**config.mk**
```make
export PLATFORM = asap7
export DESIGN_NAME = down_timer
export DESIGN_NICKNAME = d
export VERILOG_FILES = /design/src/rtl/down_timer_pkg.sv /design/src/rtl/down_timer.sv
export SDC_FILE = /design/constraint.sdc
export NUM_CORES = 1
export LEC_CHECK = 0
export BUFFER_PORTS_ARGS = -buffer_cell BUFx2_ASAP7_75t_R
export CORE_MARGIN = 1
export CORE_UTILIZATION = 52
export CORNER = TC
export DETAILED_ROUTE_END_ITERATION = 7
export PLACE_DENSITY = 0.8
export REMOVE_ABC_BUFFERS = 1
export SYNTH_ARGS = -nofsm -noshare
export SYNTH_HDL_FRONTEND = slang
export SYNTH_SLANG_ARGS = --single-unit
```
**constraint.sdc**
```tcl
# times in ps, capacitances in fF
create_clock -name clk -period 330 [get_ports clk]
set_clock_uncertainty 15 [all_clocks]
set_input_delay 66 -clock clk [delete_from_list [all_inputs] [get_ports clk]]
set_output_delay 66 -clock clk [all_outputs]
set_load 0.5 [all_outputs]
```
**src/rtl/down_timer_pkg.sv**
```systemverilog
// Shared types and constants for the down_timer block.
// Contents:
//   DEFAULT_WIDTH - default width of load_value and count
//   state_e       - controller states (IDLE, RUN, PAUSED)
package down_timer_pkg;

    localparam int unsigned DEFAULT_WIDTH = 8;

    typedef enum logic [1:0] {
        IDLE   = 2'd0,
        RUN    = 2'd1,
        PAUSED = 2'd2
    } state_e;

endpackage

```
**src/rtl/down_timer.sv**
```systemverilog
// Loadable down-counter with pause, abort and a one-cycle expiry pulse.
//
// Optional feature: define DOWN_TIMER_AUTO_RELOAD_EN to keep the last
// accepted nonzero load value and restart from it on every expiry, so the
// timer keeps running until it is aborted or reset.
//
// Ports:
//   clk        in   clock, rising edge
//   reset      in   synchronous active-high reset
//   load_valid in   request to start a countdown
//   load_ready out  high only in IDLE
//   load_value in   countdown start value (WIDTH bits)
//   pause      in   freeze the count while high
//   abort      in   cancel a countdown, back to IDLE without expiry
//   count      out  remaining count (registered)
//   busy       out  high in RUN or PAUSED
//   paused     out  high in PAUSED
//   expired    out  registered one-cycle pulse when the count reaches 0
module down_timer
    import down_timer_pkg::*;
#(
    parameter int unsigned WIDTH = DEFAULT_WIDTH
) (
    input  logic             clk,
    input  logic             reset,
    input  logic             load_valid,
    output logic             load_ready,
    input  logic [WIDTH-1:0] load_value,
    input  logic             pause,
    input  logic             abort,
    output logic [WIDTH-1:0] count,
    output logic             busy,
    output logic             paused,
    output logic             expired
);

    state_e           state_q;
    logic [WIDTH-1:0] count_q;
    logic             expired_q;
`ifdef DOWN_TIMER_AUTO_RELOAD_EN
    logic [WIDTH-1:0] reload_q;
`endif

    // Controller state, count and expiry pulse.
    always_ff @(posedge clk) begin
        if (reset) begin
            state_q   <= IDLE;
            count_q   <= '0;
            expired_q <= 1'b0;
`ifdef DOWN_TIMER_AUTO_RELOAD_EN
            reload_q  <= '0;
`endif
        end else begin
            expired_q <= 1'b0;
            case (state_q)
                IDLE: begin
                    // abort is irrelevant here; a zero load expires without running
                    if (load_valid) begin
                        if (load_value != '0) begin
                            count_q <= load_value;
                            state_q <= RUN;
`ifdef DOWN_TIMER_AUTO_RELOAD_EN
                            reload_q <= load_value;
`endif
                        end else begin
                            expired_q <= 1'b1;
                        end
                    end
                end
                RUN, PAUSED: begin
                    // abort beats pause, which beats decrement
                    if (abort) begin
                        count_q <= '0;
                        state_q <= IDLE;
                    end else if (pause) begin
                        state_q <= PAUSED;
                    end else if (count_q == WIDTH'(1)) begin
                        expired_q <= 1'b1;
`ifdef DOWN_TIMER_AUTO_RELOAD_EN
                        count_q   <= reload_q;
                        state_q   <= RUN;
`else
                        count_q   <= '0;
                        state_q   <= IDLE;
`endif
                    end else if (count_q != '0) begin
                        count_q <= count_q - WIDTH'(1);
                        state_q <= RUN;
                    end else begin
                        // unreachable in practice; never wrap below zero
                        state_q <= IDLE;
                    end
                end
                default: begin
                    state_q <= IDLE;
                end
            endcase
        end
    end

    assign count      = count_q;
    assign expired    = expired_q;
    assign load_ready = (state_q == IDLE);
    assign busy       = (state_q == RUN) || (state_q == PAUSED);
    assign paused     = (state_q == PAUSED);

endmodule

```
**asap7_excerpts/config.mk**
```make
# Excerpt of asap7/config.mk
# A value set with ?= is a default, which the design's own settings replace.
export DONT_USE_CELLS          = *x1p*_ASAP7* *xp*_ASAP7*
export DONT_USE_CELLS          += SDF* ICG*
export IO_PLACER_H             ?= M4
export IO_PLACER_V             ?= M5
export MIN_ROUTING_LAYER       ?= M2
export MIN_CLK_ROUTING_LAYER   ?= M4
export MAX_ROUTING_LAYER       ?= M7
```
**asap7_excerpts/tech.lef**
```lef
# Excerpt of asap7/lef/asap7_tech_1x_201209.lef
LAYER M2
  TYPE ROUTING ;
  DIRECTION HORIZONTAL ;
  WIDTH 0.018 ;
  PITCH 0.045 0.036 ;
END M2
LAYER M3
  TYPE ROUTING ;
  DIRECTION VERTICAL ;
  PITCH 0.036 ;
  WIDTH 0.018 ;
END M3
LAYER M4
  TYPE ROUTING ;
  DIRECTION HORIZONTAL ;
  PITCH 0.048 ;
  WIDTH 0.024 ;
END M4
LAYER M5
  TYPE ROUTING ;
  DIRECTION VERTICAL ;
  PITCH 0.048 ;
  WIDTH 0.024 ;
END M5
LAYER M6
  TYPE ROUTING ;
  DIRECTION HORIZONTAL ;
  PITCH 0.064 ;
  WIDTH 0.032 ;
END M6
LAYER M7
  TYPE ROUTING ;
  DIRECTION VERTICAL ;
  PITCH 0.064 ;
  WIDTH 0.032 ;
  TYPE ROUTING ;
  DIRECTION VERTICAL ;
END M7
# Excerpt of asap7/lef/asap7sc7p5t_28_R_1x_220121a.lef
SITE asap7sc7p5t
  CLASS CORE ;
  SIZE 0.054 BY 0.270 ;
END asap7sc7p5t
```
**asap7_excerpts/setRC.tcl**
```tcl
# Excerpt of asap7/setRC.tcl
# Resistance in kohm and capacitance in fF, per um of wire. Final timing uses extracted values instead.
set_layer_rc -layer M2 -resistance 4.62311E-02 -capacitance 1.84542E-01
set_layer_rc -layer M3 -resistance 3.63251E-02 -capacitance 1.53955E-01
set_layer_rc -layer M4 -resistance 2.03083E-02 -capacitance 1.89434E-01
set_layer_rc -layer M5 -resistance 1.93005E-02 -capacitance 1.71593E-01
set_layer_rc -layer M6 -resistance 1.18619E-02 -capacitance 1.76146E-01
set_layer_rc -layer M7 -resistance 1.25311E-02 -capacitance 1.47030E-01
set_wire_rc -signal -resistance 3.23151E-02 -capacitance 1.73323E-01
set_wire_rc -clock -resistance 5.13971E-02 -capacitance 1.44549E-01
```
**asap7_excerpts/cells.lib**
```liberty
/* Excerpt of the cell library that the flow read, with its values unchanged. Cells: for some kinds
   of gate, the type with the most total area after synthesis. Some cells of the worst setup path
   after synthesis are included. Delay tables are given for some arcs of that path, cut to the rows
   and columns near its slews and loads. Where several tables fit an arc's edges, the slowest sets
   its delay; tables that set no delay on this path are left out. Further tables are examples, with
   their first few index points only. All files have the units and conditions of the first. Other
   cells, attributes and tables are omitted. */
/* asap7/lib/NLDM/asap7sc7p5t_AO_RVT_TT_nldm_211120.lib.gz */
library (asap7sc7p5t_AO_RVT_TT_nldm_211120) {
  delay_model : table_lookup;
  capacitive_load_unit (1,ff);
  leakage_power_unit : "1pW";
  time_unit : "1ps";
  voltage_unit : "1V";
  nom_temperature : 25;
  nom_voltage : 0.7;
  operating_conditions (PVT_0P7V_25C) {
    process : 1;
    temperature : 25;
    voltage : 0.7;
  }
  lu_table_template (delay_template_7x7_x1) {
    variable_1 : input_net_transition;
    variable_2 : total_output_net_capacitance;
  }
  cell (AO221x2_ASAP7_75t_R) {
    area : 0.16038;
    leakage_power () {
      value : 168.177;
    }
    pin (Y) {
      direction : output;
      function : "(A1 * A2) + (B1 * B2) + (C)";
    }
    pin (A1) {
      direction : input;
      capacitance : 0.47135;
    }
    pin (A2) {
      direction : input;
      capacitance : 0.437134;
    }
    pin (B1) {
      direction : input;
      capacitance : 0.517559;
    }
    pin (B2) {
      direction : input;
      capacitance : 0.484716;
    }
    pin (C) {
      direction : input;
      capacitance : 0.481283;
    }
  }
  cell (AO31x2_ASAP7_75t_R) {
    area : 0.23328;
    pin (Y) {
      direction : output;
      function : "(A1 * A2 * A3) + (B)";
      timing () {
        related_pin : "B";
        timing_sense : positive_unate;
        timing_type : combinational;
        when : "(A1 * A2 * !A3)";
        cell_rise (delay_template_7x7_x1) {
          index_1 ("10, 20");
          index_2 ("2.88, 5.76");
          values ( \
            "28.6435, 35.279", \
            "31.9577, 38.6684" \
          );
        }
      }
    }
    pin (A1) {
      direction : input;
      capacitance : 1.10756;
    }
    pin (A2) {
      direction : input;
      capacitance : 1.03094;
    }
    pin (A3) {
      direction : input;
      capacitance : 1.02065;
    }
    pin (B) {
      direction : input;
      capacitance : 0.911775;
    }
  }
}
/* asap7/lib/NLDM/asap7sc7p5t_INVBUF_RVT_TT_nldm_220122.lib.gz */
library (asap7sc7p5t_INVBUF_RVT_TT_nldm_211120) {
  lu_table_template (delay_template_7x7_x1) {
    variable_1 : input_net_transition;
    variable_2 : total_output_net_capacitance;
  }
  cell (BUFx12f_ASAP7_75t_R) {
    area : 0.26244;
    pin (Y) {
      direction : output;
      function : "A";
      timing () {
        related_pin : "A";
        timing_sense : positive_unate;
        timing_type : combinational;
        cell_rise (delay_template_7x7_x1) {
          index_1 ("10, 20, 40, 80");
          index_2 ("5.76, 11.52");
          values ( \
            "16.961, 19.547", \
            "20.194, 22.7676", \
            "25.062, 27.7024", \
            "31.7529, 34.5034" \
          );
        }
      }
    }
    pin (A) {
      direction : input;
      capacitance : 2.34288;
    }
  }
}
/* asap7/lib/NLDM/asap7sc7p5t_SEQ_RVT_TT_nldm_220123.lib */
library (asap7sc7p5t_SEQ_RVT_TT_nldm_220123) {
  lu_table_template (delay_template_7x7) {
    variable_1 : input_net_transition;
    variable_2 : total_output_net_capacitance;
  }
  power_lut_template (passive_power_template_7x1) {
    variable_1 : input_transition_time;
  }
  cell (DFFHQNx1_ASAP7_75t_R) {
    area : 0.2916;
    leakage_power () {
      value : 229.737;
    }
    pin (QN) {
      direction : output;
      function : "IQN";
      timing () {
        related_pin : "CLK";
        timing_sense : non_unate;
        timing_type : rising_edge;
        cell_rise (delay_template_7x7) {
          index_1 ("5, 10");
          index_2 ("2.88, 5.76, 11.52");
          values ( \
            "59.6949, 73.0025, 96.6372", \
            "61.4278, 74.7336, 98.3684" \
          );
        }
      }
    }
    pin (CLK) {
      direction : input;
      capacitance : 0.474736;
      internal_power () {
        when : "(!D * !QN)";
        fall_power (passive_power_template_7x1) {
          index_1 ("5, 10");
          values ( \
            "0.573837, 0.570405" \
          );
        }
      }
    }
    pin (D) {
      direction : input;
      capacitance : 0.558822;
    }
    ff (IQN,IQNN) {
      clocked_on : "CLK";
      next_state : "!D";
    }
  }
}
/* asap7/lib/NLDM/asap7sc7p5t_SIMPLE_RVT_TT_nldm_211120.lib.gz */
library (asap7sc7p5t_SIMPLE_RVT_TT_nldm_211120) {
  lu_table_template (delay_template_7x7_x1) {
    variable_1 : input_net_transition;
    variable_2 : total_output_net_capacitance;
  }
  power_lut_template (power_template_7x7_x1) {
    variable_1 : input_transition_time;
    variable_2 : total_output_net_capacitance;
  }
  cell (AND4x2_ASAP7_75t_R) {
    area : 0.11664;
    pin (Y) {
      direction : output;
      function : "(A * B * C * D)";
      timing () {
        related_pin : "A";
        timing_sense : positive_unate;
        timing_type : combinational;
        cell_rise (delay_template_7x7_x1) {
          index_1 ("20, 40, 80");
          index_2 ("2.88, 5.76");
          values ( \
            "41.0881, 48.7521", \
            "46.9299, 54.574", \
            "55.9796, 63.7898" \
          );
        }
      }
    }
    pin (A) {
      direction : input;
      capacitance : 0.594102;
    }
    pin (B) {
      direction : input;
      capacitance : 0.551155;
    }
    pin (C) {
      direction : input;
      capacitance : 0.548683;
    }
    pin (D) {
      direction : input;
      capacitance : 0.565816;
    }
  }
  cell (NAND2x1_ASAP7_75t_R) {
    area : 0.08748;
    leakage_power () {
      value : 91.2355;
    }
    pin (Y) {
      direction : output;
      function : "(!A) + (!B)";
    }
    pin (A) {
      direction : input;
      capacitance : 0.990183;
    }
    pin (B) {
      direction : input;
      capacitance : 0.990331;
    }
  }
  cell (XNOR2x2_ASAP7_75t_R) {
    area : 0.16038;
    leakage_power () {
      value : 236.537;
    }
    pin (Y) {
      direction : output;
      function : "(A * B) + (!A * !B)";
      internal_power () {
        related_pin : "B";
        when : "!A";
        rise_power (power_template_7x7_x1) {
          index_1 ("5, 10");
          index_2 ("1.44, 2.88");
          values ( \
            "0.489691, 0.497529", \
            "0.485732, 0.493245" \
          );
        }
      }
    }
    pin (A) {
      direction : input;
      capacitance : 0.972655;
    }
    pin (B) {
      direction : input;
      capacitance : 0.940348;
    }
  }
}
```
# After elaboration in Yosys (flattened, before gate mapping)
# Cells that the tools add are included.
op_classes:
  addsub: 1
  multipliers: 0
  div: 0
  magnitude_cmp: 0
  eq_ne: 7
  shift: 0
  muxes: 20
  bitwise_logic: 0
  n_reduce_logical: 8
ops:
  columns: ["operator", "n"]
  rows:
  - ["2-to-1 mux 8 bit", 6]
  - ["case mux 8 bit (2 select lines)", 1]
  - ["nonzero test 8 bit", 2]
  - ["== test 8 x 1 -> 1 bit (second input constant)", 1]
  - ["2-to-1 mux 2 bit", 4]
  - ["subtractor 8 x 1 -> 8 bit (second input constant)", 1]
  - ["2-to-1 mux 1 bit", 7]
  - ["AND reduction 5 bit", 1]
  - ["!= test 4 bit (second input constant)", 1]
  - ["case mux 2 bit (2 select lines)", 1]
  - ["!= test 3 bit (second input constant)", 1]
  - ["== test 2 x 1 -> 1 bit (second input constant)", 1]
  - ["== test 2 bit (second input constant)", 1]
  - ["logical NOT 2 bit", 1]
  - ["!= test 2 x 1 -> 1 bit (second input constant)", 1]
  - ["!= test 2 bit (second input constant)", 1]
  - ["case mux 1 bit (2 select lines)", 1]
  - ["AND reduction 2 bit", 1]
  - ["nonzero test 2 bit", 1]
  - ["OR reduction 2 bit", 1]
  - ["logical OR 1 bit", 1]
totals:
  regBits: 11
  latch_bits: 0
  mem_bits_rw: 0
  romBits: 0
  output_inout_bits: 12
  wordCells: 39
  n_memories: 0

# Longest topological paths before layout
depth:
  word_depth: 6
  depth_mapped: 7

# Worst setup path before layout
# OpenSTA, ideal clock, no wires.
synth_timing:
  kind: "flip-flop to flip-flop"
  from: "register count_q[0] (netlist: count[0])"
  to: "register count_q[6] (netlist: count[6])"
  arrival_time_ps: 255.8
  setup_slack_ps: 52.4
  stages_incl_launch_ff: 7
  path_cell_list: "DFFHQNx1 AND4x2 AND4x1 AO31x2 BUFx12f NAND2x1 OA211x2"
synth_between:
  elab_chain_cells: 6
  elab_cells_between_ends: 10
  classes_between: "add/sub (1); eq/ne (2); mux (5); reduce/logical (2)"
synth_rtl:
  columns: ["item", "line", "source"]
  rows:
  - ["start: declaration", "down_timer.sv:38", "logic [WIDTH-1:0] count_q;"]
  - ["start signal: assignment", "down_timer.sv:60", "count_q <= load_value;"]
  - ["start signal: assignment", "down_timer.sv:87", "count_q <= count_q - WIDTH'(1);"]
  - ["subtractor 8 x 1 -> 8 bit", "down_timer.sv:87", null]
  - ["2-to-1 mux 8 bit", "down_timer.sv:86", "end else if (count_q != '0) begin"]
  - ["2-to-1 mux 8 bit", "down_timer.sv:77", "end else if (count_q == WIDTH'(1)) begin"]
  - ["2-to-1 mux 8 bit", "down_timer.sv:75", "end else if (pause) begin"]
  - ["2-to-1 mux 8 bit", "down_timer.sv:72", "if (abort) begin"]
  - ["case mux 8 bit (2 select lines)", "down_timer.sv:55", "case (state_q)"]
# Several ways; a longest one is shown, not always the timed one. The select of a mux whose other input is x is not followed.
# A chain may end at the register's enable or synchronous reset.

# Final worst setup path
layout_timing:
  from: "register state_q[1]"
  to: "register count_q[4] (netlist: count[4])"
layout_between:
  elab_chain_cells: 4
  elab_cells_between_ends: 11
  classes_between: "eq/ne (6); mux (1); reduce/logical (4)"
layout_rtl:
  columns: ["item", "line", "source"]
  rows:
  - ["start: declaration", "down_timer.sv:37", "state_e state_q;"]
  - ["start signal: assignment", "down_timer.sv:47", "state_q <= IDLE;"]
  - ["start signal: assignment", "down_timer.sv:61", "state_q <= RUN;"]
  - ["start signal: assignment", "down_timer.sv:74", "state_q <= IDLE;"]
  - ["== test 2 bit / == test 2 x 1 -> 1 bit (equally long branches)", "down_timer.sv:55", null]
  - ["OR reduction 2 bit", "down_timer.sv:55", null]
  - ["!= test 4 bit (no source line), or another cell as far along", null, null]
  - ["AND reduction 5 bit (no source line)", null, null]
# Several ways; a longest one is shown, not always the timed one.

# Cells and area after synthesis, for the excerpt's cell types
synth_cell_usage:
  columns: ["cell", "n", "area_um2"]
  rows:
  - ["DFFHQNx1", 11, 3.208]
  - ["XNOR2x2", 7, 1.123]
  - ["AO221x2", 5, 0.802]
  - ["NAND2x1", 9, 0.787]
  - ["AND4x2", 5, 0.583]
  - ["BUFx12f", 1, 0.262]
  - ["AO31x2", 1, 0.233]
  - ["types not in the excerpt (19)", 52, 4.709]
  - ["total", 91, 11.708]

# Worst setup path after synthesis, arc by arc
# OpenSTA, ideal clock, no wires.
synth_launch:
  kind: "flip-flop to flip-flop"
  launch_clk_at_ps: 0.0
synth_path_arcs:
  columns: ["cell", "pins", "edges", "input_transition_ps", "fanout", "output_load_fF", "cell_delay_ps"]
  rows:
  - ["DFFHQNx1", "CLK to QN", "rise to rise", 0.0, 7, 4.73, 66.5]
  - ["AND4x2", "A to Y", "rise to rise", 52.3, 5, 3.60, 51.6]
  - ["AND4x1", "C to Y", "rise to rise", 27.1, 1, 0.91, 34.3]
  - ["AO31x2", "B to Y", "rise to rise", 16.5, 7, 5.71, 37.4]
  - ["BUFx12f", "A to Y", "rise to rise", 30.9, 10, 8.37, 24.0]
  - ["NAND2x1", "B to Y", "rise to fall", 12.1, 1, 0.39, 7.5]
  - ["OA211x2", "B to Y", "fall to fall", 10.4, 1, 0.56, 34.5]
synth_path_end:
  arrival_time_ps: 255.8
  required_ps: 308.2
  setup_slack_ps: 52.4

==> results.yml <==
route:
  totalWireLength_um: 230
  detail_route.wl_per_cell_um: 1.46
  dr.first_iter.drc_count: 30
  firstDrtPassIters: 4
  via_per_inst: 5.89
  ant_nets: 0
  drc_errors: 0
  vias: 925
final_layout:
  diodes: 0
  final_cells: 157
  fillers: 128
  drive_above_1_share: 0.553
  fin_nets: 137
  areaGrowthSynthToFinish_pct: 27.0
hold_path:
  hold_depth: 2
  worstHoldStart: "reset"
  min_path_type: "in2reg"
yosys:
  ys_top_cells_by_area: "DFFHQNx1 27%, XNOR2x2 9.6%, AO221x2 6.8%, NAND2x1 6.7%, AND3x1 6.0%"
  synth_comb_area_leader: "simple AND/OR/NAND/NOR gates"
  synth_cell_type_count: 26
  ys_seq_area_frac: 0.274
  synthTopCellsByCount: "15 x INVx1, 11 x DFFHQNx1, 9 x NAND2x1"
  synth_compound_area_frac: 0.228
  synth_top_area_frac: 0.274
  yosysTopAreaCell: "DFFHQNx1"
  synthCells: 91
  synth_ff_type: "DFFHQNx1"
  ys_ff_latch: 11
  synth-simple-area-share: 0.275
  async_flop_share: 0
  synth_most_common_cell: "INVx1"
  netlist_area_um2: 11.7
  synth_xor_area_frac: 0.111
  synthAdderAreaFrac: 0
  avgSynthCellArea_um2: 0.129
  ys_warn_count: 1
clock_tree:
  cts_sinks: 11
  cts.root.buffer_cell: "BUFx2"
  insertion_delay_ps: 41
  postCtsResizedCells: 0
  cts_hold_buf: 0
  cts_max_level: 1
  cts_setup_buffers: 0
  numCtsBuffers: 3
  clk_pin_slew_ps: 23
  cts_tree: "built"
  clockBufferDepth: 2
worst_setup_path:
  path_max_fanout: 13
  cp_slowest_cell: "DFFHQNx1"
  slowest_delay_ps: 74
  worstPathArrival_ps: 299
  worstPathCellList: "XNOR2x1 -> INVx4 -> AND4x1 -> AO31x2 -> AO221x2 -> AND3x1"
  worstSetupStartpointType: "flip-flop"
  reg2reg_from: "state_q[1]"
  reg2regPathDepth: 6
  path_class: "reg2reg"
  startpoint: "state_q[1]"
  worstPathRequired_ps: 344
  cp-end-kind: "flip-flop"
placed_design:
  dpl_worst_slack_ps: 42.2
  dp_hpwl_um: 187
  dp_cells: 153
  place_congestion: 0.499
  port-buffer-count: 24
global_routing:
  gr-usage-all-layers: 0.0694
  first_global_vias: 886
  grt_pass1_wl_um: 395
  grt_start_max_net_pins: 14
  gr-total-overflow: 0
floorplanning:
  die_w_um: 6.74
  pin_count: 25
  start_util: 0.543
  die_height_um: 6.74
  rows: 17
  fp.dieArea_um2: 45.5
  core_um2: 21.6
timing:
  slew_viol_final: 0
  clock.fmax_ghz: 3.51
  fin_ws_ps: 44.8
  final.setup.tns_ps: 0
  setup_viol: 0
  period_share: 0.864
  fin_crit_ps: 285
  max-slew-margin-rel: 0.811
  rsz0062_at_grt: "no"
  worst_pin_slew_ps: 60.5
  hold_viol: 0
power:
  vdd_drop_max_mv: 3.59
  p_per_area_nw_per_um2: 9020
  p_leak_nw: 11.9
flow_run:
  maxCapViolCount: 0
outcome:
  status: "finished clean"
placed cells by master (no fill, tap or decap):
cell type / netlist / final
AO21x1: 1 / 1
INVx1: 15 / 15
XNOR2x2: 7 / 7
AO22x1: 3 / 3
OA21x2: 1 / 1
AND4x2: 5 / 5
BUFx3: 1 / 8
NOR2x1: 2 / 2
AND2x2: 4 / 4
OAI21x1: 1 / 1
INVx4: 1 / 1
NAND2x1: 9 / 9
DFFHQNx1: 11 / 11
AO221x2: 5 / 5
XNOR2x1: 1 / 1
AND3x1: 8 / 8
BUFx2: 1 / 28
OR4x1: 1 / 1
OR3x1: 1 / 1
AO211x2: 2 / 2
OA211x2: 4 / 4
OR4x2: 2 / 2
AO31x2: 1 / 1
AND4x1: 2 / 2
registers in the layout, summed over array words and instances, names as in the netlist:
signal   cells
count        8
state_q      2
expired      1
final cells by class:
type	instances	area, µm²	area share
inverters	16	0.744	0.0500
flip-flops and latches	11	3.21	0.216
repair buffers	32	2.45	0.165
multi-input cells	60	7.19	0.483
well taps	34	0.991	0.0667
clock buffers	4	0.292	0.0196
path summary, 6_finish.rpt:
kind                                   end  slack [ps]
worst min-delay path            state_q[0]          25
worst max-delay path              count[4]          45
worst min register to register    count[3]          71
worst max register to register    count[4]          45
routing by layer:
metal  global-route usage  wire length (µm)  up-vias
M1                      -                 -      382
M2                  0.151                89      474
M3                  0.135               106       58
M4                 0.0298                25       11
M5                 0.0236                 9        0
M6                      0                 0        0
M7                      0                 0        -
metrics by stage:
stage	instance area (µm²)	hold WS, ps	total power, mW	utilization
after detailed placement	14.6	71.1	0.109	0.676
after global routing	14.9	22.7	0.139	0.690
final	14.9	25.1	0.134	0.690
after floorplan	11.1	48.2	0.0924	-
after global placement	14.6	70.0	0.109	0.676
after CTS	14.9	24.7	0.134	0.690
power breakdown:
part / internal (mW) / switching (mW)
Sequential: 0.0449 / 0.00347
Clock: 0.0123 / 0.0142
Combinational: 0.0347 / 0.0246
Total: 0.0919 / 0.0423
cells by family (layout without fill, tap and decap cells):
kind of cell	after synthesis	after routing
AND/OR/NAND/NOR	34	34
XOR/XNOR	8	8
flip-flops	11	11
buffers and inverters	20	52
AO/OA/AOI/OAI	18	18
worst max-delay path, delay by kind of cell, from the launching register on:
family | cells | cell delay, ps
xor+xnor | 1 | 38
flops | 1 | 74
compound gates | 2 | 78
simple gates | 2 | 56
buf+inv | 1 | 12
(Power assumes the default switching activity.)
